===== src/rtl/int_ctrl.sv =====
`default_nettype none
// ============================================================================
// Module      : int_ctrl
// Description : Three-source vectored interrupt controller for a pipelined
//               core. Synchronises and edge-detects external lines, holds
//               pending/mask/enable state, picks the highest-priority
//               eligible source, redirects the PC to its handler and saves
//               the return PC. ERET pops the highest active service level.
//               Nesting is tracked implicitly in in_service (idle = 000).
// Revision    : 1.0 - initial release
// ============================================================================
module int_ctrl #(
    parameter int                     IM_ADDR_BIT = 12,
    parameter logic [IM_ADDR_BIT-1:0] VEC0        = 'h010,
    parameter logic [IM_ADDR_BIT-1:0] VEC1        = 'h020,
    parameter logic [IM_ADDR_BIT-1:0] VEC2        = 'h030
) (
    input  logic                   clk,
    input  logic                   rst_n,
    input  logic [2:0]             irq,
    input  logic                   en,
    input  logic                   id_valid,
    input  logic [IM_ADDR_BIT-1:0] id_pc,
    input  logic                   id_eret,
    input  logic [3:0]             cp0_w_en,
    input  logic [3:0]             cp0_w_data,
    output logic                   inting,
    output logic [2:0]             ints,
    output logic                   redirect,
    output logic [IM_ADDR_BIT-1:0] redirect_pc,
    output logic [2:0]             pending,
    output logic [2:0]             in_service
);

    localparam int c_NSRC = 3;

    // Synchroniser (r_sync1/r_sync2) and edge-detect history (r_sync3)
    logic [2:0]             r_sync1;
    logic [2:0]             r_sync2;
    logic [2:0]             r_sync3;

    // Architectural state
    logic [2:0]             r_pending;
    logic [2:0]             r_in_service;
    logic [2:0]             r_mask;
    logic                   r_ie;
    logic [IM_ADDR_BIT-1:0] r_epc [c_NSRC];

    // Decode
    logic [2:0]             w_rise;
    logic [2:0]             w_cand;
    logic [2:0]             w_take_oh;
    logic [1:0]             w_take_idx;
    logic [2:0]             w_ret_oh;
    logic [1:0]             w_ret_idx;
    logic                   w_take;
    logic                   w_eret;
    logic [IM_ADDR_BIT-1:0] w_vec;

    assign w_rise = r_sync2 & ~r_sync3;

    // A source is eligible only if nothing at its own or higher priority is
    // already being serviced, so equal priority never re-enters itself.
    genvar gi;
    generate
        for (gi = 0; gi < c_NSRC; gi++) begin : g_cand
            assign w_cand[gi] = r_pending[gi] & r_mask[gi] & ~(|r_in_service[2:gi]);
        end
    endgenerate

    // Pick the highest-priority candidate (2 > 1 > 0)
    always_comb begin
        w_take_oh  = 3'b000;
        w_take_idx = 2'd0;
        if (w_cand[2]) begin
            w_take_oh  = 3'b100;
            w_take_idx = 2'd2;
        end else if (w_cand[1]) begin
            w_take_oh  = 3'b010;
            w_take_idx = 2'd1;
        end else if (w_cand[0]) begin
            w_take_oh  = 3'b001;
            w_take_idx = 2'd0;
        end
    end

    // ERET returns from the innermost (highest-priority) active level
    always_comb begin
        w_ret_oh  = 3'b000;
        w_ret_idx = 2'd0;
        if (r_in_service[2]) begin
            w_ret_oh  = 3'b100;
            w_ret_idx = 2'd2;
        end else if (r_in_service[1]) begin
            w_ret_oh  = 3'b010;
            w_ret_idx = 2'd1;
        end else if (r_in_service[0]) begin
            w_ret_oh  = 3'b001;
            w_ret_idx = 2'd0;
        end
    end

    assign w_take = r_ie & en & id_valid & (|w_cand);
    // A take in the same cycle squashes the ERET; it re-executes later.
    assign w_eret = id_eret & en & id_valid & ~w_take & (|r_in_service);

    // Handler vector for the selected source
    always_comb begin
        w_vec = VEC0;
        case (w_take_idx)
            2'd1:    w_vec = VEC1;
            2'd2:    w_vec = VEC2;
            default: w_vec = VEC0;
        endcase
    end

    // Zero-latency redirect outputs; everything is 0 when idle
    always_comb begin
        inting      = 1'b0;
        ints        = 3'b000;
        redirect    = 1'b0;
        redirect_pc = '0;
        if (w_take) begin
            inting      = 1'b1;
            ints        = w_take_oh;
            redirect    = 1'b1;
            redirect_pc = w_vec;
        end else if (w_eret) begin
            redirect    = 1'b1;
            redirect_pc = r_epc[w_ret_idx];
        end
    end

    assign pending    = r_pending;
    assign in_service = r_in_service;

    // Two-flop synchroniser plus edge-detect flop on each irq line
    always_ff @(posedge clk or negedge rst_n) begin
        if (!rst_n) begin
            r_sync1 <= 3'b000;
            r_sync2 <= 3'b000;
            r_sync3 <= 3'b000;
        end else begin
            r_sync1 <= irq;
            r_sync2 <= r_sync1;
            r_sync3 <= r_sync2;
        end
    end

    // CP0 mask / global-enable writes, independent of pipeline advance
    always_ff @(posedge clk or negedge rst_n) begin
        if (!rst_n) begin
            r_mask <= 3'b000;
            r_ie   <= 1'b0;
        end else begin
            for (int i = 0; i < c_NSRC; i++) begin
                if (cp0_w_en[i]) begin
                    r_mask[i] <= cp0_w_data[i];
                end
            end
            if (cp0_w_en[3]) begin
                r_ie <= cp0_w_data[3];
            end
        end
    end

    // Pending latch: a fresh edge wins over the clear from its own take
    always_ff @(posedge clk or negedge rst_n) begin
        if (!rst_n) begin
            r_pending <= 3'b000;
        end else begin
            r_pending <= (r_pending & ~(w_take ? w_take_oh : 3'b000)) | w_rise;
        end
    end

    // Service nesting state and saved return PCs
    always_ff @(posedge clk or negedge rst_n) begin
        if (!rst_n) begin
            r_in_service <= 3'b000;
            for (int i = 0; i < c_NSRC; i++) begin
                r_epc[i] <= '0;
            end
        end else begin
            if (w_take) begin
                r_in_service <= r_in_service | w_take_oh;
            end else if (w_eret) begin
                r_in_service <= r_in_service & ~w_ret_oh;
            end
            for (int i = 0; i < c_NSRC; i++) begin
                if (w_take && w_take_oh[i]) begin
                    r_epc[i] <= id_pc;
                end
            end
        end
    end

endmodule
`default_nettype wire

===== config.mk =====
export PLATFORM = asap7
export DESIGN_NAME = int_ctrl
export DESIGN_NICKNAME = d
export VERILOG_FILES = /design/src/rtl/int_ctrl.sv
export SDC_FILE = /design/constraint.sdc
export NUM_CORES = 1
export LEC_CHECK = 0
export BUFFER_PORTS_ARGS = -buffer_cell BUFx4_ASAP7_75t_R
export CAP_MARGIN = 25
export CORE_MARGIN = 1
export CORE_UTILIZATION = 57
export CORNER = BC
export CTS_CLUSTER_SIZE = 25
export DETAILED_ROUTE_END_ITERATION = 7
export GPL_TIMING_DRIVEN = 0
export PLACE_DENSITY = 0.8
export SETUP_SLACK_MARGIN = 30.0
export SLEW_MARGIN = 20
export SYNTH_ARGS = -nofsm -noshare
export SYNTH_HDL_FRONTEND = slang
export SYNTH_SLANG_ARGS = --single-unit

===== constraint.sdc =====
# times in ps, capacitances in fF
create_clock -name clk -period 229 [get_ports clk]
set_input_delay 34.35 -clock clk [delete_from_list [all_inputs] [get_ports clk]]
set_output_delay 34.35 -clock clk [all_outputs]
set_load 0.5 [all_outputs]

==> flow_metrics.env, run 1 <==
export IMPL_die_area_sq_um=107.6
export IMPL_dp_hpwl_microns=561.3
export IMPL_max_cap_violations=0
export IMPL_drv_slew=0
export IMPL_yosysUniqueCellTypes=29
export IMPL_crit_path_frequent_cell="BUFx6f"
export IMPL_fp_dieH_microns=10.37
export IMPL_total_power_mw=1.394
export IMPL_drt_iter0_markers=46
export IMPL_power_per_cell_area_nw_per_um2=24790
export IMPL_grt_max_degree=56
export IMPL_path_cells="BUFx6f, NAND2x2, OA33x2, BUFx6f, OA211x2, BUFx6f, OA21x2, BUFx6f"
export IMPL_core_sq_um=67.36
export IMPL_gp_congestion=0.5517
export IMPL_hold_violations=0
export IMPL_fmax_mhz=3697
export IMPL_vdd_drop_max_v=0.006782
export IMPL_slew_headroom_pct=67.99
export IMPL_rows=30
export IMPL_area_growth_pct=40.68
export IMPL_cts_root_buf="BUFx2"
export IMPL_multi_input_area_sq_um=16.32
export IMPL_reg2reg_depth=10
export IMPL_port_buffers=50
export IMPL_final_cells=482
export IMPL_cp_start_kind="flip-flop"
export IMPL_nFillCells=289
export IMPL_cp_slowest_stage_delay_ps=49
export IMPL_wl_per_cell_microns=1.853
export IMPL_track_usage_pct=9.883
export IMPL_rr_endpoint="in_service[1]"
export IMPL_synthesis_area_sq_um=39.96
export IMPL_r2r_start="in_service[2]"
export IMPL_critPathSlowestCell="DFFASRHQNx1"
export IMPL_regToRegSetupSlack_ps=4
export IMPL_vias=3051
export IMPL_synthCells=273
export IMPL_cts_buffers=5
export IMPL_via_per_inst=6.330
export IMPL_cts_buffer_depth=2
export IMPL_hp_class="input port to asynchronous set/reset pin"
export IMPL_cts_tree="done"
export IMPL_ys_flop_type="DFFASRHQNx1"
export IMPL_layout_drive_gt1_share_pct=44.55
export IMPL_fin_nets=449
export IMPL_final_util_pct=83.46
export IMPL_initial_utilization_pct=59.33
export IMPL_drc_errors=0
export IMPL_status="finished, violations left"
export IMPL_routed_wl_microns=893
export IMPL_dp_cells=437
export IMPL_tightest_slew_ps=102.4
export IMPL_fin_crit_sh_pct=118.1
export IMPL_grt_overflow_total=0
export IMPL_final_cell_mix="55 x DFFASRHQNx1, 55 x TIEHIx1, 39 x INVx1, 35 x BUFx4, 32 x BUFx6f"
export IMPL_p_leak_nw=35.80
export IMPL_ys_warnings_count=1
export IMPL_rsz0062_at_grt="yes"
export IMPL_pre_cts_slack_ps=1.750
export IMPL_worstPathMaxFanout=5
export IMPL_cts_htree_levels=2
export IMPL_critPathKind="flip-flop to output port"
export IMPL_seq_area_sq_um=20.85
export IMPL_fin_ws_ps=-41.50
export IMPL_die_width_microns=10.37
export IMPL_synth_seq_cells=55
export IMPL_dr_pass1_iters=4
export IMPL_crit_arrival_ps=236
export IMPL_endpoint_kind="output port"
export IMPL_cts_sinks=55
export IMPL_violations="negative setup slack"
export IMPL_clk_latency_ps=45
export IMPL_yosysSeqAreaShare_pct=52.17
export IMPL_async_flop_share_pct=100.0
export IMPL_fin_crit_ps=270.5
export IMPL_clk_pin_slew_ps=39
export IMPL_antennaDiodeCount=0
export IMPL_grt_pass1_vias=2746
export IMPL_syn_area_per_cell_sq_um=0.1464
export IMPL_required_ps=195
export IMPL_skew_ps=6.254
export IMPL_num_io_pins=51
export IMPL_ant_nets=0
export IMPL_grt_pass1_wl_microns=1335
export IMPL_setup_violations=17
==> area by class of cell <==
cell class	instances	share of cell area (%)
Sequential cell	55	37.09
Clock buffer	6	0.9595
Tie cell	55	4.279
Timing Repair Buffer	87	17.63
Tap cell	60	3.112
Inverter	43	3.553
Clock inverter	2	0.3112
Buffer	16	4.046
Multi-Input combinational cell	158	29.02
==> what timing repair did <==
action,4_1_cts,5_1_grt
cloned,1,2
pin swaps,9,9
hold endpoints to repair,3,2
resized for setup,41,41
setup endpoints to repair,29,45
setup buffers,20,9
hold buffers,3,2
==> power by group <==
group / total, mW / switching (mW) / internal (mW) / leakage (nW)
Sequential: 0.540 / 0.0743 / 0.466 / 6.31
Clock: 0.173 / 0.117 / 0.0567 / 0.500
Combinational: 0.680 / 0.273 / 0.407 / 29.0
==> cells in the mapped netlist (3+ instances only) <==
cell          n  area share (%)
INVx1        41             4.5
AO21x2       10             2.6
OA211x2      13             3.8
AO21x1       23             5.0
OA21x2       21             5.4
DFFASRHQNx1  55              52
NOR2x1       17             3.7
OR2x2         4            0.88
BUFx6f        7             2.6
AND2x2       15             3.3
BUFx2         6             1.1
AND3x1       14             3.1
NAND2x1      27             5.9
AO22x1        3            0.99
==> flip-flops by register name, indices dropped and copies added, names as in the netlist <==
register,cells
r_sync3,3
r_sync1,3
in_service,3
pending,3
r_ie,1
r_mask,3
r_sync2,3
r_epc,36
==> cells by family (layout without fill, tap and decap cells) <==
group / count (synthesis) / after routing / share of synthesized area [%]
other: 1 / 55 / 0.1094
buffers and inverters: 59 / 154 / 9.267
flip-flops: 55 / 55 / 52.17
AND/OR/NAND/NOR: 83 / 83 / 19.04
AO/OA/AOI/OAI: 75 / 75 / 19.41
==> layer usage <==
metal	global-route usage, %	wire, microns
M6	0	0
M2	21.06	276
M3	20.92	467
M5	3.907	47
M7	0	0
M4	2.343	102
==> worst max-delay path: cells and delay by family, from the launching register on <==
kind | cells | cell delay, ps
DFF | 1 | 49
and+or+nand+nor | 1 | 7
AOI/OAI and AO/OA | 3 | 70
buffers and inverters | 4 | 62
==> worst max path at each step <==
stage	start	slack, ps	to
2_1_floorplan	in_service[2]	30	redirect_pc[0]
3_5_place_dp	in_service[2]	2	redirect_pc[1]
6_report	in_service[2]	-41	redirect_pc[1]
5_1_grt	in_service[2]	-45	redirect_pc[1]
3_3_place_gp	in_service[2]	2	redirect_pc[1]
4_1_cts	in_service[2]	-36	redirect_pc[5]
==> metrics by stage <==
step / instance area [sq um] / TNS [ps] / hold WS (ps)
finish: 56.22 / -575.4 / 1.504
global route: 56.22 / -640.5 / 1.181
CTS: 53.17 / -457.4 / 1.096
detailed placement: 49.24 / 0 / 31.64
global placement: 49.24 / 0 / 31.02
floorplan: 42.38 / 0 / 17.45
Power figures use the tool's default switching activity.
==> inputs of run 2 (changes only) <==
- RECOVER_POWER: unset -> 100
==> run 2 against run 1 <==
  * The flow still finishes with violations (negative setup slack)
  * Highest routed layer unchanged
  * Worst hold slack improved by 2.0 ps
  * First-iteration DRC count unchanged
  * Global-route usage is the same
  * Power is essentially flat
==> flow_metrics.env, run 2 (synthesis gave the netlist of run 1 again) <==
export IMPL_status="finished, violations left"
export IMPL_violations="negative setup slack"
export IMPL_r2r_start="in_service[2]"
export IMPL_final_cell_mix="55 x DFFASRHQNx1, 55 x TIEHIx1, 39 x INVx1, 34 x BUFx4, 32 x BUFx6f"
export IMPL_final_util_pct=83.40
export IMPL_fin_crit_sh_pct=118.1
export IMPL_clk_latency_ps=45
export IMPL_gp_congestion=0.5517
export IMPL_power_per_cell_area_nw_per_um2=24810
export IMPL_dr_pass1_iters=4
export IMPL_fin_ws_ps=-41.50
export IMPL_reg2reg_depth=10
export IMPL_worstPathMaxFanout=5
export IMPL_antennaDiodeCount=0
export IMPL_skew_ps=6.254
export IMPL_dp_hpwl_microns=561.3
export IMPL_hold_path_end="r_sync1[1]"
export IMPL_largest_reg_flops=36
export IMPL_cts_buffers=5
export IMPL_grt_pass1_vias=2746
export IMPL_layout_drive_gt1_share_pct=44.55
export IMPL_grt_pass1_wl_microns=1335
export IMPL_num_io_pins=51
export IMPL_track_usage_pct=9.883
export IMPL_tightest_slew_ps=177.3
export IMPL_area_growth_pct=40.57
export IMPL_cts_sinks=55
export IMPL_cts_buffer_depth=2
export IMPL_regToRegSetupSlack_ps=4
export IMPL_holdWs_ps=3.507
export IMPL_vias=3051
export IMPL_fmax_mhz=3697
export IMPL_p_leak_nw=35.75
export IMPL_grt_max_degree=56
export IMPL_drv_slew=0
export IMPL_hold_violations=0
export IMPL_min_delay_path_depth=2
export IMPL_die_area_sq_um=107.6
export IMPL_wl_per_cell_microns=1.853
export IMPL_slew_headroom_pct=44.60
export IMPL_grt_overflow_total=0
export IMPL_drt_iter0_markers=46
export IMPL_ant_nets=0
export IMPL_max_cap_violations=0
export IMPL_cts_root_buf="BUFx2"
export IMPL_via_per_inst=6.330
export IMPL_rows=30
export IMPL_cts_tree="done"
export IMPL_fin_nets=449
export IMPL_rsz0062_at_grt="yes"
export IMPL_endpoint_kind="output port"
export IMPL_fin_crit_ps=270.5
export IMPL_clk_pin_slew_ps=39
export IMPL_cp_start_kind="flip-flop"
export IMPL_fp_dieH_microns=10.37
export IMPL_min_from="irq[1]"
export IMPL_hp_class="input port to flip-flop"
export IMPL_initial_utilization_pct=59.33
export IMPL_required_ps=195
export IMPL_vdd_drop_max_v=0.006784
export IMPL_cts_htree_levels=2
export IMPL_rr_endpoint="in_service[1]"
export IMPL_drc_errors=0
export IMPL_core_sq_um=67.36
export IMPL_routed_wl_microns=893
export IMPL_top_register="r_epc"
export IMPL_setup_violations=17
export IMPL_critPathKind="flip-flop to output port"
export IMPL_port_buffers=50
export IMPL_die_width_microns=10.37
export IMPL_crit_arrival_ps=236
run 2: changes by cell type in the layout (fill, tap and decap cells not counted):
cell   delta
BUFx3     -1
BUFx2     +2
BUFx4     -1
run 2: critical path: stages (launching register included):
cell and delay (ps):
DFFASRHQNx1 49, BUFx6f 18, NAND2x2 7, OA33x2 27, BUFx6f 15, OA211x2 28, BUFx6f 17, OA21x2 14
BUFx6f 12
run 2: cell type report:
cell class / count / area, sq um
inverter: 43 / 1.997
clock inverter: 2 / 0.1750
clock buffer: 6 / 0.5395
tap: 60 / 1.750
tie: 55 / 2.406
fill: 290 / 11.18
multi-input combinational: 158 / 16.32
timing repair buffer: 87 / 9.871
sequential: 55 / 20.85
buffer: 16 / 2.274
run 2: worst max path at each step:
stage,start,to,slack (ps),depth (start not counted)
5_1_grt,in_service[2],redirect_pc[1],-45,8
3_3_place_gp,in_service[2],redirect_pc[1],2,8
4_1_cts,in_service[2],redirect_pc[5],-36,8
2_1_floorplan,in_service[2],redirect_pc[0],30,7
3_5_place_dp,in_service[2],redirect_pc[1],2,8
6_report,in_service[2],redirect_pc[1],-41,8
run 2: stage by stage:
stage | TNS [ps] | worst slack, ps | instances | power (mW) | instance area (sq um)
CTS | -457.4 | -35.74 | 469 | 1.324 | 53.17
finish | -575.4 | -41.50 | 482 | 1.394 | 56.18
detailed placement | 0 | 1.750 | 437 | 1.090 | 49.24
global route | -640.5 | -45.25 | 482 | 1.431 | 56.18
floorplan | 0 | 29.86 | 327 | 0.9851 | 42.38
global placement | 0 | 1.817 | 437 | 1.084 | 49.24
run 2: repair_timing:
item,4_1_cts,5_1_grt
setup buffers,20,9
resized for setup,41,41
hold buffers,3,2
hold endpoints to repair,3,2
pin swaps,9,9
gates cloned,1,2
endpoints found under the setup margin,29,45
run 2: report_power, final:
part / switching [mW] / internal (mW) / total, mW / leakage (nW)
clock: 0.117 / 0.0567 / 0.173 / 0.500
sequential: 0.0743 / 0.466 / 0.541 / 6.31
combinational: 0.273 / 0.407 / 0.680 / 28.9
run 2: layer usage:
layer,track usage (%),vias up,wire [microns]
M2,21.06,1638,276
M6,0,0,0
M5,3.907,0,47
M3,20.92,241,467
M1,-,1123,-
M4,2.343,49,102
M7,0,-,0
==> inputs of run 3 (changes only) <==
- CORE_MARGIN: 1 -> unset
- PLACE_DENSITY: 0.8 -> 0.82
==> run 3 against run 2 <==
  * The run still ends with negative setup slack unresolved
  * Count of clock-buffer cells in the layout is the same
  * Flip-flop and latch count is the same
  * Global-route usage shrank 0.22 points
  * Clock skew shrank 1.8 ps
  * Fmax grew 1.7%
  * Die area is the same
  * Utilization shrank 1.3 points
  * Sequential power grew 0.9%
  * Routed wire length shrank 5.3%
  * Clock power grew 8%
  * Critical endpoint unchanged
  * Largest power group unchanged
==> flow_metrics.env, run 3 (synthesis gave the netlist of run 1 again) <==
export IMPL_port_buffers=50
export IMPL_grt_pass1_vias=2788
export IMPL_gp_congestion=0.5644
export IMPL_rows=30
export IMPL_rsz0062_at_grt="yes"
export IMPL_top_register="r_epc"
export IMPL_r2r_start="in_service[2]"
export IMPL_required_ps=195
export IMPL_grt_util_m2_pct=20.91
export IMPL_wl_per_cell_microns=1.774
export IMPL_worstPathMaxFanout=5
export IMPL_pwr_share_comb_pct=46.8
export IMPL_status="finished, violations left"
export IMPL_die_area_sq_um=107.6
export IMPL_p_clk_share_pct=13.5
export IMPL_power_per_cell_area_nw_per_um2=24880
export IMPL_crit_arrival_ps=232
export IMPL_setup_violations=17
export IMPL_cts_buffers=5
export IMPL_final_cell_mix="55 x DFFASRHQNx1, 55 x TIEHIx1, 39 x INVx1, 34 x BUFx6f, 33 x BUFx4"
export IMPL_dr_pass1_iters=3
export IMPL_violations="negative setup slack"
export IMPL_internal_power_uw=918.6
export IMPL_reg2reg_depth=11
export IMPL_use_m4_pct=2.194
export IMPL_vias=2998
export IMPL_grt_pass1_wl_microns=1327
export IMPL_max_cap_violations=0
export IMPL_initial_utilization_pct=59.33
export IMPL_pre_cts_slack_ps=0.8286
export IMPL_grt_overflow_total=0
export IMPL_clk_pin_slew_ps=35
export IMPL_dp_hpwl_microns=559.2
export IMPL_fmax_mhz=3761
export IMPL_fin_area_sq_um=55.30
export IMPL_cts_sinks=55
export IMPL_core_sq_um=67.36
export IMPL_hp_class="input port to flip-flop"
export IMPL_clk_latency_ps=43
export IMPL_cp_start_kind="flip-flop"
export IMPL_die_width_microns=10.37
export IMPL_slew_headroom_pct=41.50
export IMPL_via_per_inst=6.285
export IMPL_rr_endpoint="r_epc[9]"
export IMPL_fin_crit_sh_pct=116.1
export IMPL_ant_nets=0
export IMPL_grt_max_degree=56
export IMPL_seqPwrFrac_pct=39.7
export IMPL_dp_cells=437
export IMPL_grt_util_m3_pct=20.47
export IMPL_critPathKind="flip-flop to output port"
export IMPL_tightest_slew_ps=187.2
export IMPL_cts_buffer_depth=2
export IMPL_area_growth_pct=38.38
export IMPL_p_sw_share_pct=33.24
export IMPL_cts_tree="done"
export IMPL_drc_errors=0
export IMPL_fin_nets=444
export IMPL_routed_wl_microns=846
export IMPL_p_leak_nw=34.66
export IMPL_p_sw_uw=457.4
export IMPL_final_cells=477
export IMPL_drv_slew=0
export IMPL_fin_crit_ps=265.9
export IMPL_skew_ps=4.500
export IMPL_endpoint_kind="output port"
export IMPL_dpl_cell_area_sq_um=49.24
export IMPL_endpoint="redirect_pc[1]"
export IMPL_drt_iter0_markers=64
export IMPL_vdd_drop_max_v=0.006841
export IMPL_regToRegSetupSlack_ps=3
export IMPL_layout_drive_gt1_share_pct=45.08
export IMPL_cts_root_buf="BUFx2"
export IMPL_largest_reg_flops=36
export IMPL_fin_ws_ps=-36.88
export IMPL_critPathLaunch="in_service[2]"
export IMPL_track_usage_pct=9.658
export IMPL_antennaDiodeCount=0
export IMPL_busiest_layer="M2"
export IMPL_fp_dieH_microns=10.37
export IMPL_hold_violations=0
export IMPL_final_util_pct=82.10
export IMPL_num_io_pins=51
export IMPL_cts_htree_levels=2
run 3: worst min path at each step:
stage | from | to | cells after the start
final | irq[1] | r_sync1[1] | 2
after global routing | irq[1] | r_sync1[1] | 2
after CTS | irq[0] | r_sync1[0] | 2
after detailed placement | r_sync1[1] | r_sync2[1] | 1
after global placement | r_sync1[2] | r_sync2[2] | 1
after floorplan | rst_n | in_service[0] | 0
run 3: metal layers:
layer	vias to the layer above	part of all wire [%]	wire length [microns]
M7	-	0	0
M6	0	0	0
M5	0	4.7	40
M4	40	12	101
M3	223	51	433
M2	1622	32	270
M1	1113	-	-
run 3: power groups by stage:
stage | Combinational, mW | Sequential (mW) | Clock [mW]
2_1_floorplan | 0.446 | 0.540 | 0
3_3_place_gp | 0.538 | 0.545 | 0
3_5_place_dp | 0.543 | 0.546 | 0
4_1_cts | 0.615 | 0.536 | 0.188
5_1_grt | 0.668 | 0.552 | 0.193
6_report | 0.644 | 0.546 | 0.186
run 3: layout make-up:
class                      instances  area [sq um]
sequential                        55         20.85
tap                               60         1.750
multi-input combinational        158         15.85
tie                               55         2.406
fill                             312         12.06
inverter                          43         2.012
timing repair buffer              82         9.433
clock buffer                       6        0.5978
buffer                            16         2.231
clock inverter                     2        0.1750
run 3: worst max-delay path: stages, from the launching register on:
cell and delay (ps):
DFFASRHQNx1 48, BUFx6f 17, NAND2x2 7, OA33x2 26, BUFx6f 14, OA211x2 28, BUFx6f 18, OA21x2 15
BUFx6f 12
run 3: per-stage QoR:
stage / hold WS [ps] / TNS [ps] / power, mW
after floorplan: 17.45 / 0 / 0.9851
after global placement: 31.07 / 0 / 1.083
after detailed placement: 31.48 / 0 / 1.089
after CTS: 0.9394 / -448.1 / 1.338
after global routing: 0.9081 / -571.5 / 1.413
final: 2.997 / -473.1 / 1.376
run 3: repair_timing:
item | 4_1_cts | 5_1_grt
gates cloned | 1 | 1
hold endpoints to repair | 3 | 2
setup buffers | 16 | 9
hold buffers | 3 | 2
pin swaps | 9 | 4
endpoints found under the setup margin | 28 | 39
resized for setup | 49 | 31
